--- src/rtl/atomrvcore_loader_pkg.sv ---
// Shared types and framing constants for the ICCM boot loader.
// Checksum tail state is used only when ATOMRV_LOADER_CHECKSUM_EN is defined.
package atomrvcore_loader_pkg;

  typedef enum logic [2:0] {
    IDLE,
    LEN,
    DATA,
    WRITE,
    CHK,
    DONE,
    ERR
  } loader_state_t;

  localparam int LEN_BYTES  = 4;
  localparam int WORD_BYTES = 4;

endpackage

--- src/rtl/atomrvcore_word_packer.sv ---
// Little-endian byte-to-word assembler shared by the length and data phases.
// word presents the assembled value including the byte being strobed.
import atomrvcore_loader_pkg::*;

module atomrvcore_word_packer (
  input  logic        clk,
  input  logic        rst,
  input  logic        clear,
  input  logic        load,
  input  logic [7:0]  data,
  output logic [31:0] word,
  output logic        word_full
);

  localparam int NBYTES =
    (LEN_BYTES > WORD_BYTES) ? LEN_BYTES : WORD_BYTES;

  logic [1:0]  idx;
  logic [31:0] sr;

  assign word      = {data, sr[31:8]};
  assign word_full = load && (idx == 2'(NBYTES - 1));

  always_ff @(posedge clk or posedge rst) begin
    if (rst) begin
      idx <= '0;
      sr  <= '0;
    end else if (clear) begin
      idx <= '0;
      sr  <= '0;
    end else if (load) begin
      idx <= idx + 2'd1;
      sr  <= word;
    end
  end

endmodule

--- src/rtl/atomrvcore_iccm_loader.sv ---
// Boot-time ICCM writer: length-prefixed byte stream in, word writes out.
// Define ATOMRV_LOADER_CHECKSUM_EN to require a trailing XOR checksum byte.
import atomrvcore_loader_pkg::*;

module atomrvcore_iccm_loader #(
  parameter int                   DATAWIDTH = 32,
  parameter logic [DATAWIDTH-1:0] BASE_ADDR = '0,
  parameter int                   DEPTH     = 1024,
  parameter int                   CNT_W     = 16
) (
  input  logic                 clk_i,
  input  logic                 rst_i,
  input  logic                 start_i,
  input  logic [7:0]           byte_i,
  input  logic                 byte_valid_i,
  output logic                 byte_ready_o,
  output logic                 IWR_EN_o,
  output logic [DATAWIDTH-1:0] address_o,
  output logic [DATAWIDTH-1:0] DATA_o,
  output logic                 core_rst_o,
  output logic                 busy_o,
  output logic                 done_o,
  output logic                 err_o,
  output logic [CNT_W-1:0]     word_cnt_o
);

  loader_state_t        state_q, state_d;
  logic                 fire, go, strobe;
  logic                 last_word;
  logic [31:0]          word;
  logic                 word_full;
  logic [DATAWIDTH-1:0] len_q;
  logic [CNT_W-1:0]     cnt_next;

  assign byte_ready_o = (state_q == LEN)
                     || (state_q == DATA)
                     || (state_q == CHK);
  assign fire   = byte_valid_i && byte_ready_o;
  assign strobe = fire && (state_q != CHK);
  assign go     = start_i && ((state_q == IDLE)
                           || (state_q == DONE)
                           || (state_q == ERR));

  assign cnt_next  = word_cnt_o + CNT_W'(1);
  assign last_word = (DATAWIDTH'(cnt_next) == len_q);

  assign IWR_EN_o   = (state_q == WRITE);
  assign done_o     = (state_q == DONE);
  assign err_o      = (state_q == ERR);
  assign core_rst_o = (state_q != DONE);
  assign busy_o     = (state_q == LEN)
                   || (state_q == DATA)
                   || (state_q == WRITE)
                   || (state_q == CHK);

  atomrvcore_word_packer u_packer (
    .clk       (clk_i),
    .rst       (rst_i),
    .clear     (go),
    .load      (strobe),
    .data      (byte_i),
    .word      (word),
    .word_full (word_full)
  );

`ifdef ATOMRV_LOADER_CHECKSUM_EN
  localparam loader_state_t TAIL = CHK;
  logic [7:0] csum_q;

  always_ff @(posedge clk_i or posedge rst_i) begin
    if (rst_i) begin
      csum_q <= '0;
    end else if (go) begin
      csum_q <= '0;
    end else if (fire && (state_q == DATA)) begin
      csum_q <= csum_q ^ byte_i;
    end
  end
`else
  localparam loader_state_t TAIL = DONE;
`endif

  always_ff @(posedge clk_i or posedge rst_i) begin
    if (rst_i) begin
      state_q <= IDLE;
    end else begin
      state_q <= state_d;
    end
  end

  always_comb begin
    state_d = state_q;
    unique case (state_q)
      IDLE, DONE, ERR: begin
        if (start_i) state_d = LEN;
      end
      LEN: begin
        if (word_full) begin
          if (word == '0)              state_d = TAIL;
          else if (word > 32'(DEPTH))  state_d = ERR;
          else                         state_d = DATA;
        end
      end
      DATA: begin
        if (word_full) state_d = WRITE;
      end
      WRITE: begin
        state_d = last_word ? TAIL : DATA;
      end
`ifdef ATOMRV_LOADER_CHECKSUM_EN
      CHK: begin
        if (fire) state_d = (byte_i == csum_q) ? DONE : ERR;
      end
`endif
      default: state_d = IDLE;
    endcase
  end

  // Address/data are latched on the final data byte so they are stable
  // for the whole WRITE cycle and hold afterwards.
  always_ff @(posedge clk_i or posedge rst_i) begin
    if (rst_i) begin
      word_cnt_o <= '0;
      address_o  <= BASE_ADDR;
      DATA_o     <= '0;
      len_q      <= '0;
    end else begin
      if (go) begin
        word_cnt_o <= '0;
        address_o  <= BASE_ADDR;
      end
      if ((state_q == LEN) && word_full) begin
        len_q <= DATAWIDTH'(word);
      end
      if ((state_q == DATA) && word_full) begin
        address_o <= BASE_ADDR
                   + (DATAWIDTH'(word_cnt_o) << 2);
        DATA_o    <= DATAWIDTH'(word);
      end
      if (state_q == WRITE) begin
        word_cnt_o <= cnt_next;
      end
    end
  end

endmodule

--- config.mk ---
export PLATFORM = asap7
export DESIGN_NAME = atomrvcore_iccm_loader
export DESIGN_NICKNAME = d
export VERILOG_FILES = /design/src/rtl/atomrvcore_loader_pkg.sv /design/src/rtl/atomrvcore_word_packer.sv /design/src/rtl/atomrvcore_iccm_loader.sv
export SDC_FILE = /design/constraint.sdc
export NUM_CORES = 1
export LEC_CHECK = 0
export BUFFER_PORTS_ARGS = -buffer_cell BUFx2_ASAP7_75t_R
export CORE_MARGIN = 2
export CORE_UTILIZATION = 41
export CORNER = TC
export DETAILED_ROUTE_END_ITERATION = 10
export PLACE_DENSITY_LB_ADDON = 0.1
export SYNTH_ARGS = -nofsm -noshare
export SYNTH_HDL_FRONTEND = slang
export SYNTH_SLANG_ARGS = --single-unit
--- constraint.sdc ---
# times in ps, capacitances in fF
create_clock -name clk_i -period 740 [get_ports clk_i]
set_clock_uncertainty 10 [all_clocks]
set_input_delay 148 -clock clk_i [delete_from_list [all_inputs] [get_ports clk_i]]
set_output_delay 148 -clock clk_i [all_outputs]
set_load 0.5 [all_outputs]
==> results_tabular.tex, run 1 <==
\begin{tabular}{lr}
\hline
Metric & Value \\
\hline
\multicolumn{2}{l}{\textbf{Die}} \\
\quad Starting density of the core & 42.2\% \\
\quad Total I/O pin count & 98 \\
\quad Site row count & 55 \\
\quad Height of the die & 19.2 µm \\
\quad Core area & 224 µm² \\
\quad Die footprint & 368 µm² \\
\quad Die X-Extent & 19.2 µm \\
\multicolumn{2}{l}{\textbf{Status}} \\
\quad Outcome & completed \\
\multicolumn{2}{l}{\textbf{Yosys}} \\
\quad Synth cell types & 33 \\
\quad Post-synthesis average cell area & 0.143 µm² \\
\quad Area share of the largest cell type after synthesis & 50.2\% \\
\quad Async SR Flop Fraction & 100\% \\
\quad Leading post-synthesis cells by cell area & DFFASRHQNx1, NAND2x1, OA21x2, INVx1, BUFx2 \\
\quad Most common cell in the synthesized netlist & DFFASRHQNx1 \\
\quad Post-synthesis register bit count & 125 \\
\quad Most common flop cell mapped by yosys & DFFASRHQNx1 \\
\quad Yosys warnings & 1 \\
\quad Cell Area, Synth & 94.4 µm² \\
\quad Fraction of the yosys area taken by sequential cells & 50.2\% \\
\quad Most area-hungry cell type in the Yosys netlist & DFFASRHQNx1 \\
\quad Commonest cells in the netlist & DFFASRHQNx1, INVx1, NAND2x1 \\
\quad Number of standard cells after synthesis & 659 \\
\multicolumn{2}{l}{\textbf{Clock network}} \\
\quad Number of clock buffers inserted by TritonCTS & 17 \\
\quad CTS tree & built \\
\quad Resized Gates After CTS & 0 \\
\quad CTS root buffer & BUFx4 \\
\quad Hold-fix buffer count after cts & 0 \\
\quad Num Clock Sinks & 125 \\
\quad Clock latency on the worst-skew pair & 84 ps \\
\quad Total number of H-tree levels & 4 \\
\quad Number of buffers inserted to repair setup after CTS & 0 \\
\quad Worst-case clock buffer depth & 2 \\
\quad CTS clock-pin slew for the worst setup and hold paths & 13 ps \\
\multicolumn{2}{l}{\textbf{Route}} \\
\quad DR DRC count & 0 \\
\quad Number of nets still failing antenna checks after routing & 0 \\
\quad M2 WL & 827 µm \\
\quad M3 routed wirelength & 1030 µm \\
\quad Uppermost signal routing layer after detailed routing & M5 \\
\quad Number of iterations in the first detailed-routing pass & 5 \\
\quad Vias post-DR & 6378 \\
\quad M4 Wirelength & 167 µm \\
\quad Wire per inst & 2.17 µm \\
\quad Post-detailed-route via-to-cell ratio & 6.61 \\
\quad Total detailed-routing wirelength & 2090 µm \\
\quad Drt first-iter violations & 120 \\
\multicolumn{2}{l}{\textbf{Setup path}} \\
\quad Critical path fanouts, max & 16 \\
\quad Startpoint Class & flop \\
\quad Reg2Reg Launch Point & state\_q[1] \\
\quad Type of element capturing the critical path & output port \\
\quad Critical path type & reg -> out \\
\quad Worst R2R Path Depth & 7 \\
\quad Required @ worst endpoint & 582 ps \\
\quad Launch point of the critical path & state\_q[1] \\
\quad Data arrival time of the critical path & 433 ps \\
\multicolumn{2}{l}{\textbf{Timing}} \\
\quad RSZ-0062 raised after global routing & no \\
\quad Worst slew margin relative to its limit & 16.2\% \\
\quad Highest attainable clock frequency & 1.69 GHz \\
\quad Final number of setup-violating endpoints & 0 \\
\quad Hold violation count in the final report & 0 \\
\quad Final count of pins violating max slew & 0 \\
\quad Worst setup margin & 149 ps \\
\quad Portion of the clock cycle consumed by the worst path in the final layout & 79.9\% \\
\quad Final min period & 591 ps \\
\quad Total Neg Setup Slack & 0 ps \\
\quad Pin slew with the least headroom to its limit & 268 ps \\
\multicolumn{2}{l}{\textbf{Global route}} \\
\quad Overflow after GRT & 0 \\
\quad Tot GR Track Use & 6.87\% \\
\quad Via count of the first global-routing pass & 5834 \\
\quad Maximum number of pins on one net before global-route repair & 77 \\
\quad Wire length of the first global-routing pass & 3240 µm \\
\multicolumn{2}{l}{\textbf{Hold path}} \\
\quad Worst hold start & len\_q[18] \\
\quad Worst min path class & reg -> reg \\
\quad Count of cells along the worst hold path & 1 \\
\multicolumn{2}{l}{\textbf{Power and ir drop}} \\
\quad Power Internal & 0.000653 W \\
\quad Cell Pwr Density & 8980 nW/µm² \\
\quad Switching power & 0.000340 W \\
\quad Relative contribution of the clock network to total power & 20.8\% \\
\quad Static leakage power & 81.6 nW \\
\quad Max VDD drop & 2300 µV \\
\quad Switching share of total power & 34.2\% \\
\quad Proportion of power drawn by flip-flops and latches & 39.4\% \\
\quad Combinational cell fraction of total power & 39.8\% \\
\multicolumn{2}{l}{\textbf{Place}} \\
\quad Pre-CTS setup slack & 220 ps \\
\quad Instance area after placement & 106 µm² \\
\quad Port bufs & 81 \\
\quad GPL Wtd Cong & 0.559 \\
\quad Detailed Place HPWL & 1500 µm \\
\multicolumn{2}{l}{\textbf{Flow run}} \\
\quad Maxcap violations & 0 \\
\multicolumn{2}{l}{\textbf{Layout}} \\
\quad Ratio of cells with drive above 1 in the final layout & 30.1\% \\
\quad Filler cell count & 1242 \\
\quad Area occupied by multi-input gates & 38.5 µm² \\
\quad Storage element area & 47.4 µm² \\
\quad Synthesis-to-finish area growth & 17.3\% \\
\quad Fin area & 111 µm² \\
\quad Net total in the final layout & 859 \\
\quad Antenna fix cells & 0 \\
\hline
\end{tabular}
==> through the flow <==
stage | utilization [%] | hold WS [ps] | instances | total power [W]
2_1_floorplan | - | 45.1 | 798 | 0.000715
3_3_place_gp | 47.3 | 47.1 | 938 | 0.000789
3_5_place_dp | 47.3 | 48.5 | 938 | 0.000793
4_1_cts | 49.5 | 48.2 | 965 | 0.00100
5_1_grt | 49.5 | 49.8 | 965 | 0.00103
6_report | 49.5 | 48.0 | 965 | 0.000993
==> cells by family after synthesis <==
| kind of cell | share of synthesized area, % |
|---|---|
| flops | 50.2 |
| fa+ha+maj | 0.139 |
| other cells | 0.0927 |
| simple gates | 19.9 |
| xor+xnor | 3.75 |
| compound gates | 17.0 |
| buf+inv | 8.90 |
==> cell type report <==
cell class / instances / share of cell area, %
clock buffer: 27 / 4.40
inverter: 95 / 3.78
multi-input combinational: 381 / 34.8
sequential: 125 / 42.8
tap: 110 / 2.90
tie: 141 / 5.57
timing repair buffer: 86 / 5.73
==> worst max-delay path, stage by stage, from the launching register on <==
cell         delay (ps)
DFFASRHQNx1         107
NOR2x1               47
NAND2x1              69
INVx1                82
BUFx2                42
==> power by group through the flow <==
stage               registers (W)  clock network (W)  logic [W]
floorplan                0.000370                  0   0.000346
global placement         0.000395                  0   0.000393
detailed placement       0.000396                  0   0.000397
CTS                      0.000392           0.000209   0.000400
global route             0.000397           0.000215   0.000418
finish                   0.000391           0.000206   0.000396
==> layer usage <==
layer	vias to the layer above	GRT usage [%]
M1	2375	-
M2	3644	15.4
M3	295	13.7
M4	64	2.65
M5	0	1.83
M6	0	0
M7	-	0
==> registers in the layout (all words and copies together), names as in the netlist <==
| signal | count |
|---|---|
| DATA_o | 32 |
| address_o | 16 |
| len_q | 32 |
| state_q | 3 |
| u_packer.idx | 2 |
| u_packer.sr | 24 |
| word_cnt_o | 16 |
==> layout by cell type, fill, tap and decap left out, types with 2 or more instances in the layout <==
cell	netlist	routed
DFFASRHQNx1	125	125
NAND3x1	3	3
OA21x2	66	66
XNOR2x2	12	12
INVx1	95	94
TIELOx1	1	16
OA211x2	25	25
AND3x1	29	29
NAND2x1	87	87
BUFx8	0	5
OR5x1	4	4
OAI21x1	9	9
NOR3x1	2	2
AND2x2	13	13
BUFx2	53	84
BUFx3	1	5
TIEHIx1	1	125
XOR2x2	9	9
AND4x1	11	11
AO32x1	4	4
OR2x2	15	15
OR4x1	14	14
AO21x1	34	34
AOI21x1	10	10
BUFx10	0	18
OAI22x1	2	2
NOR2x1	7	7
OR3x1	19	19
==> path summary, 6_finish.rpt <==
path,to,slack (ps)
max in group asynchronous,DATA_o[15],462
worst max-delay path,IWR_EN_o,149
worst min-delay path,len_q[18],48
worst min register to register,len_q[18],48
worst max register to register,len_q[31],221
min in group asynchronous,address_o[3],93
No activity file was read; power rests on OpenSTA's default activity.
==> inputs of run 2 (changes only) <==
clock period = 590 ps   (was 740 ps; I/O delays follow)
==> results_tabular.tex, run 2 (synthesized netlist as in run 1, its figures left out) <==
\begin{tabular}{lr}
\hline
Metric & Value \\
\hline
\multicolumn{2}{l}{\textbf{Status}} \\
\quad Outcome & completed \\
\multicolumn{2}{l}{\textbf{Timing}} \\
\quad Final min period & 491 ps \\
\quad Final count of pins violating max slew & 0 \\
\quad Worst slew margin relative to its limit & 22.0\% \\
\quad Hold violation count in the final report & 0 \\
\quad Portion of the clock cycle consumed by the worst path in the final layout & 83.2\% \\
\quad Pin slew with the least headroom to its limit & 250 ps \\
\quad Total Neg Setup Slack & 0 ps \\
\quad Final number of setup-violating endpoints & 0 \\
\quad RSZ-0062 raised after global routing & no \\
\quad Highest attainable clock frequency & 2.04 GHz \\
\multicolumn{2}{l}{\textbf{Clock network}} \\
\quad CTS tree & built \\
\quad Num Clock Sinks & 125 \\
\quad CTS root buffer & BUFx4 \\
\quad CTS clock-pin slew for the worst setup and hold paths & 15 ps \\
\quad Clock latency on the worst-skew pair & 84 ps \\
\quad Hold-fix buffer count after cts & 0 \\
\quad Worst-case clock buffer depth & 2 \\
\quad Resized Gates After CTS & 0 \\
\quad Number of clock buffers inserted by TritonCTS & 17 \\
\quad Number of buffers inserted to repair setup after CTS & 0 \\
\quad Total number of H-tree levels & 4 \\
\multicolumn{2}{l}{\textbf{Global route}} \\
\quad Wire length of the first global-routing pass & 3290 µm \\
\quad Tot GR Track Use & 6.96\% \\
\quad Overflow after GRT & 0 \\
\quad Via count of the first global-routing pass & 6097 \\
\quad Maximum number of pins on one net before global-route repair & 67 \\
\multicolumn{2}{l}{\textbf{Setup path}} \\
\quad Required @ worst endpoint & 462 ps \\
\quad Type of element capturing the critical path & output port \\
\quad Critical path type & reg -> out \\
\quad Data arrival time of the critical path & 363 ps \\
\quad Reg-to-reg slack, setup & 124 ps \\
\quad Critical path fanouts, max & 13 \\
\quad Startpoint Class & flop \\
\multicolumn{2}{l}{\textbf{Die}} \\
\quad Die X-Extent & 19.2 µm \\
\quad Starting density of the core & 42.2\% \\
\quad Core area & 224 µm² \\
\quad Height of the die & 19.2 µm \\
\quad Total I/O pin count & 98 \\
\quad Die footprint & 368 µm² \\
\quad Site row count & 55 \\
\multicolumn{2}{l}{\textbf{Route}} \\
\quad DR DRC count & 0 \\
\quad Drt first-iter violations & 185 \\
\quad Wire per inst & 2.17 µm \\
\quad Total detailed-routing wirelength & 2120 µm \\
\quad Post-detailed-route via-to-cell ratio & 6.63 \\
\quad Number of iterations in the first detailed-routing pass & 4 \\
\quad Vias post-DR & 6464 \\
\quad Number of nets still failing antenna checks after routing & 0 \\
\multicolumn{2}{l}{\textbf{Power and ir drop}} \\
\quad Max VDD drop & 2830 µV \\
\quad Cell Pwr Density & 11300 nW/µm² \\
\quad Static leakage power & 83.0 nW \\
\multicolumn{2}{l}{\textbf{Layout}} \\
\quad Final Core Density & 49.8\% \\
\quad Synthesis-to-finish area growth & 18.2\% \\
\quad Antenna fix cells & 0 \\
\quad Top Registers & DATA\_o x32, len\_q x32, u\_packer.sr x24 \\
\quad Area occupied by multi-input gates & 38.5 µm² \\
\quad Net total in the final layout & 864 \\
\quad Storage element area & 47.4 µm² \\
\quad Commonest cells after routing, fill and taps aside & DFFASRHQNx1, TIEHIx1, INVx1 \\
\quad Ratio of cells with drive above 1 in the final layout & 30.9\% \\
\quad Filler cell count & 1235 \\
\multicolumn{2}{l}{\textbf{Flow run}} \\
\quad Maxcap violations & 0 \\
\multicolumn{2}{l}{\textbf{Place}} \\
\quad Detailed Place HPWL & 1540 µm \\
\quad Port bufs & 81 \\
\quad GPL Wtd Cong & 0.570 \\
\multicolumn{2}{l}{\textbf{Hold path}} \\
\quad Worst min path class & reg -> reg \\
\hline
\end{tabular}
## run 2: changes by cell type in the layout (fill, tap and decap cells not counted)
cell,previous run,this run
BUFx8,5,1
INVx4,0,4
INVx5,0,4
BUFx3,5,8
BUFx2,84,82
BUFx6f,0,2
BUFx10,18,19
INVx3,1,2
INVx6,0,1
## run 2: area by class of cell
type                            instances  area share (%)
Clock buffer                           22            3.79
Tap cell                              110            2.88
Clock inverter                         10           0.850
Sequential cell                       125            42.5
Inverter                               95            3.75
Multi-Input combinational cell        381            34.5
Tie cell                              141            5.53
Timing Repair Buffer                   91            6.18
## run 2: worst max-delay path, cell delays in order (launching register included)
cell and delay [ps]:
DFFASRHQNx1 105, NOR2x1 49, NAND2x1 72, INVx1 26, BUFx2 27
## run 2: worst paths after layout
path	start	to	cells after the start
worst min register to register	len_q[18]	len_q[18]	1
worst max register to register	state_q[1]	DATA_o[22]	7
worst min-delay path	len_q[18]	len_q[18]	1
min in group asynchronous	rst_i	address_o[3]	2
max in group asynchronous	rst_i	word_cnt_o[15]	3
worst max-delay path	state_q[1]	IWR_EN_o	4
## run 2: per-stage QoR
step | hold slack, ps | instance area, µm² | total power [W] | setup WS, ps | cells
6_report | 47.7 | 112 | 0.00126 | 99.3 | 975
5_1_grt | 49.1 | 112 | 0.00131 | 78.1 | 975
4_1_cts | 47.6 | 112 | 0.00127 | 94.8 | 975
3_5_place_dp | 47.6 | 106 | 0.00100 | 140 | 943
3_3_place_gp | 47.5 | 106 | 0.000995 | 147 | 943
2_1_floorplan | 45.1 | 100 | 0.000897 | 126 | 798
## run 2: routing by layer
| layer | vias up | global-route usage, % | routed length (µm) |
|---|---|---|---|
| M3 | 314 | 14.4 | 1070 |
| M2 | 3696 | 15.5 | 823 |
| M5 | 0 | 1.71 | 65 |
| M1 | 2390 | - | - |
| M7 | - | 0 | 0 |
| M4 | 64 | 2.40 | 163 |
| M6 | 0 | 0 | 0 |
## run 2: power by group
| group | leakage, nW | total, W | switching (W) | internal (W) |
|---|---|---|---|---|
| clock network | 7.41 | 0.000268 | 0.000112 | 0.000156 |
| logic | 53.1 | 0.000503 | 0.000236 | 0.000267 |
| registers | 22.4 | 0.000491 | 0.000101 | 0.000391 |
| total | 83.0 | 0.00126 | 0.000448 | 0.000814 |
==> inputs of run 3 (changes only) <==
clock period = 495 ps   (was 590 ps; I/O delays follow)
==> results_tabular.tex, run 3 (synthesized netlist as in run 1, its figures left out) <==
\begin{tabular}{lr}
\hline
Metric & Value \\
\hline
\multicolumn{2}{l}{\textbf{Clock network}} \\
\quad Number of buffers inserted to repair setup after CTS & 0 \\
\quad Num Clock Sinks & 125 \\
\quad Clock latency on the worst-skew pair & 84 ps \\
\quad Resized Gates After CTS & 0 \\
\quad CTS clock-pin slew for the worst setup and hold paths & 15 ps \\
\quad Number of clock buffers inserted by TritonCTS & 17 \\
\quad Total number of H-tree levels & 4 \\
\quad CTS tree & built \\
\quad Hold-fix buffer count after cts & 0 \\
\quad Worst-case clock buffer depth & 2 \\
\quad CTS root buffer & BUFx4 \\
\multicolumn{2}{l}{\textbf{Setup path}} \\
\quad Launch point of the critical path & state\_q[0] \\
\quad Data arrival time of the critical path & 342 ps \\
\quad Worst r2r dst & state\_q[1] \\
\quad Reg2Reg Launch Point & word\_cnt\_o[1] \\
\quad Critical path type & reg -> out \\
\quad Critical path fanouts, max & 13 \\
\quad Reg-to-reg slack, setup & 56 ps \\
\quad Type of element capturing the critical path & output port \\
\quad Startpoint Class & flop \\
\quad Worst R2R Path Depth & 7 \\
\quad Required @ worst endpoint & 386 ps \\
\multicolumn{2}{l}{\textbf{Timing}} \\
\quad Highest attainable clock frequency & 2.22 GHz \\
\quad Portion of the clock cycle consumed by the worst path in the final layout & 91.1\% \\
\quad Pin slew with the least headroom to its limit & 263 ps \\
\quad Final count of pins violating max slew & 0 \\
\quad Total Neg Setup Slack & 0 ps \\
\quad Final min period & 451 ps \\
\quad Hold violation count in the final report & 0 \\
\quad RSZ-0062 raised after global routing & no \\
\quad Final number of setup-violating endpoints & 0 \\
\quad Worst slew margin relative to its limit & 17.8\% \\
\multicolumn{2}{l}{\textbf{Status}} \\
\quad Outcome & completed \\
\multicolumn{2}{l}{\textbf{Place}} \\
\quad Placed cell count & 944 \\
\quad Detailed Place HPWL & 1530 µm \\
\quad GPL Wtd Cong & 0.570 \\
\quad Port bufs & 81 \\
\quad Instance area after placement & 107 µm² \\
\multicolumn{2}{l}{\textbf{Power and ir drop}} \\
\quad Max VDD drop & 3760 µV \\
\quad Static leakage power & 84.0 nW \\
\quad Cell Pwr Density & 13500 nW/µm² \\
\multicolumn{2}{l}{\textbf{Global route}} \\
\quad M4 global-route usage & 2.59\% \\
\quad Via count of the first global-routing pass & 5960 \\
\quad Maximum number of pins on one net before global-route repair & 86 \\
\quad M3 Usage GRT & 13.5\% \\
\quad Tot GR Track Use & 6.83\% \\
\quad Global-route M2 utilization & 15.3\% \\
\quad Most Crowded Layer GR & M2 \\
\quad Wire length of the first global-routing pass & 3210 µm \\
\quad Overflow after GRT & 0 \\
\multicolumn{2}{l}{\textbf{Die}} \\
\quad Core area & 224 µm² \\
\quad Total I/O pin count & 98 \\
\quad Die footprint & 368 µm² \\
\quad Height of the die & 19.2 µm \\
\quad Starting density of the core & 42.2\% \\
\quad Site row count & 55 \\
\quad Die X-Extent & 19.2 µm \\
\multicolumn{2}{l}{\textbf{Layout}} \\
\quad Net total in the final layout & 865 \\
\quad Fin area & 112 µm² \\
\quad Ratio of cells with drive above 1 in the final layout & 30.9\% \\
\quad Filler cell count & 1206 \\
\quad Area occupied by multi-input gates & 38.5 µm² \\
\quad Synthesis-to-finish area growth & 18.8\% \\
\quad Antenna fix cells & 0 \\
\quad Storage element area & 47.4 µm² \\
\quad Top Registers & DATA\_o x32, len\_q x32, u\_packer.sr x24 \\
\quad Final Instance Count excl. Fillers & 976 \\
\quad Commonest cells after routing, fill and taps aside & DFFASRHQNx1, TIEHIx1, INVx1 \\
\multicolumn{2}{l}{\textbf{Route}} \\
\quad Post-detailed-route via-to-cell ratio & 6.64 \\
\quad M4 Wirelength & 179 µm \\
\quad M2 WL & 800 µm \\
\quad Wire per inst & 2.13 µm \\
\quad Vias post-DR & 6480 \\
\quad Number of nets still failing antenna checks after routing & 0 \\
\quad Number of iterations in the first detailed-routing pass & 3 \\
\quad DR DRC count & 0 \\
\quad M3 routed wirelength & 1020 µm \\
\quad Total detailed-routing wirelength & 2080 µm \\
\quad Drt first-iter violations & 138 \\
\multicolumn{2}{l}{\textbf{Hold path}} \\
\quad Worst min path class & in -> async \\
\multicolumn{2}{l}{\textbf{Flow run}} \\
\quad Maxcap violations & 0 \\
\hline
\end{tabular}
==> run 3: stage by stage <==
step                      hold WS (ps)  power [W]  setup slack, ps  utilization (%)
after floorplan                   45.1    0.00107             50.0                -
after global placement            47.4    0.00119             62.5             47.7
after detailed placement          47.4    0.00120             57.8             47.7
after CTS                         28.5    0.00152             41.2             50.1
after global routing              23.3    0.00157             27.3             50.1
final                             26.3    0.00152             44.2             50.1
==> run 3: cell type report <==
class / count / area share [%]
tie: 141 / 5.50
multi-input combinational: 381 / 34.3
sequential: 125 / 42.3
clock buffer: 23 / 3.98
clock inverter: 9 / 0.949
tap: 110 / 2.86
inverter: 95 / 3.73
timing repair buffer: 92 / 6.38
==> run 3: how the worst max path moves through the flow <==
| stage | cells after the start | endpoint |
|---|---|---|
| after floorplan | 1 | DATA_o[0] |
| after global placement | 7 | state_q[2] |
| after detailed placement | 7 | state_q[2] |
| after CTS | 4 | IWR_EN_o |
| after global routing | 4 | IWR_EN_o |
| final | 4 | IWR_EN_o |
==> run 3: worst max-delay path, cell delays in order, from the launching register on <==
cell,delay [ps]
DFFASRHQNx1,91
NOR2x1,44
NAND2x1,69
INVx1,26
BUFx2,26
==> run 3: report_power, final <==
part	leakage (nW)	internal, W	switching [W]
clock network	7.67	0.000195	0.000135
logic	53.9	0.000322	0.000291
registers	22.4	0.000466	0.000109
total	84.0	0.000982	0.000534
==> run 3: metal layers <==
metal | vias up | share of wire [%]
M2 | 3654 | 38
M7 | - | 0
M6 | 0 | 0
M1 | 2393 | -
M5 | 0 | 3.7
M4 | 76 | 8.6
M3 | 357 | 49
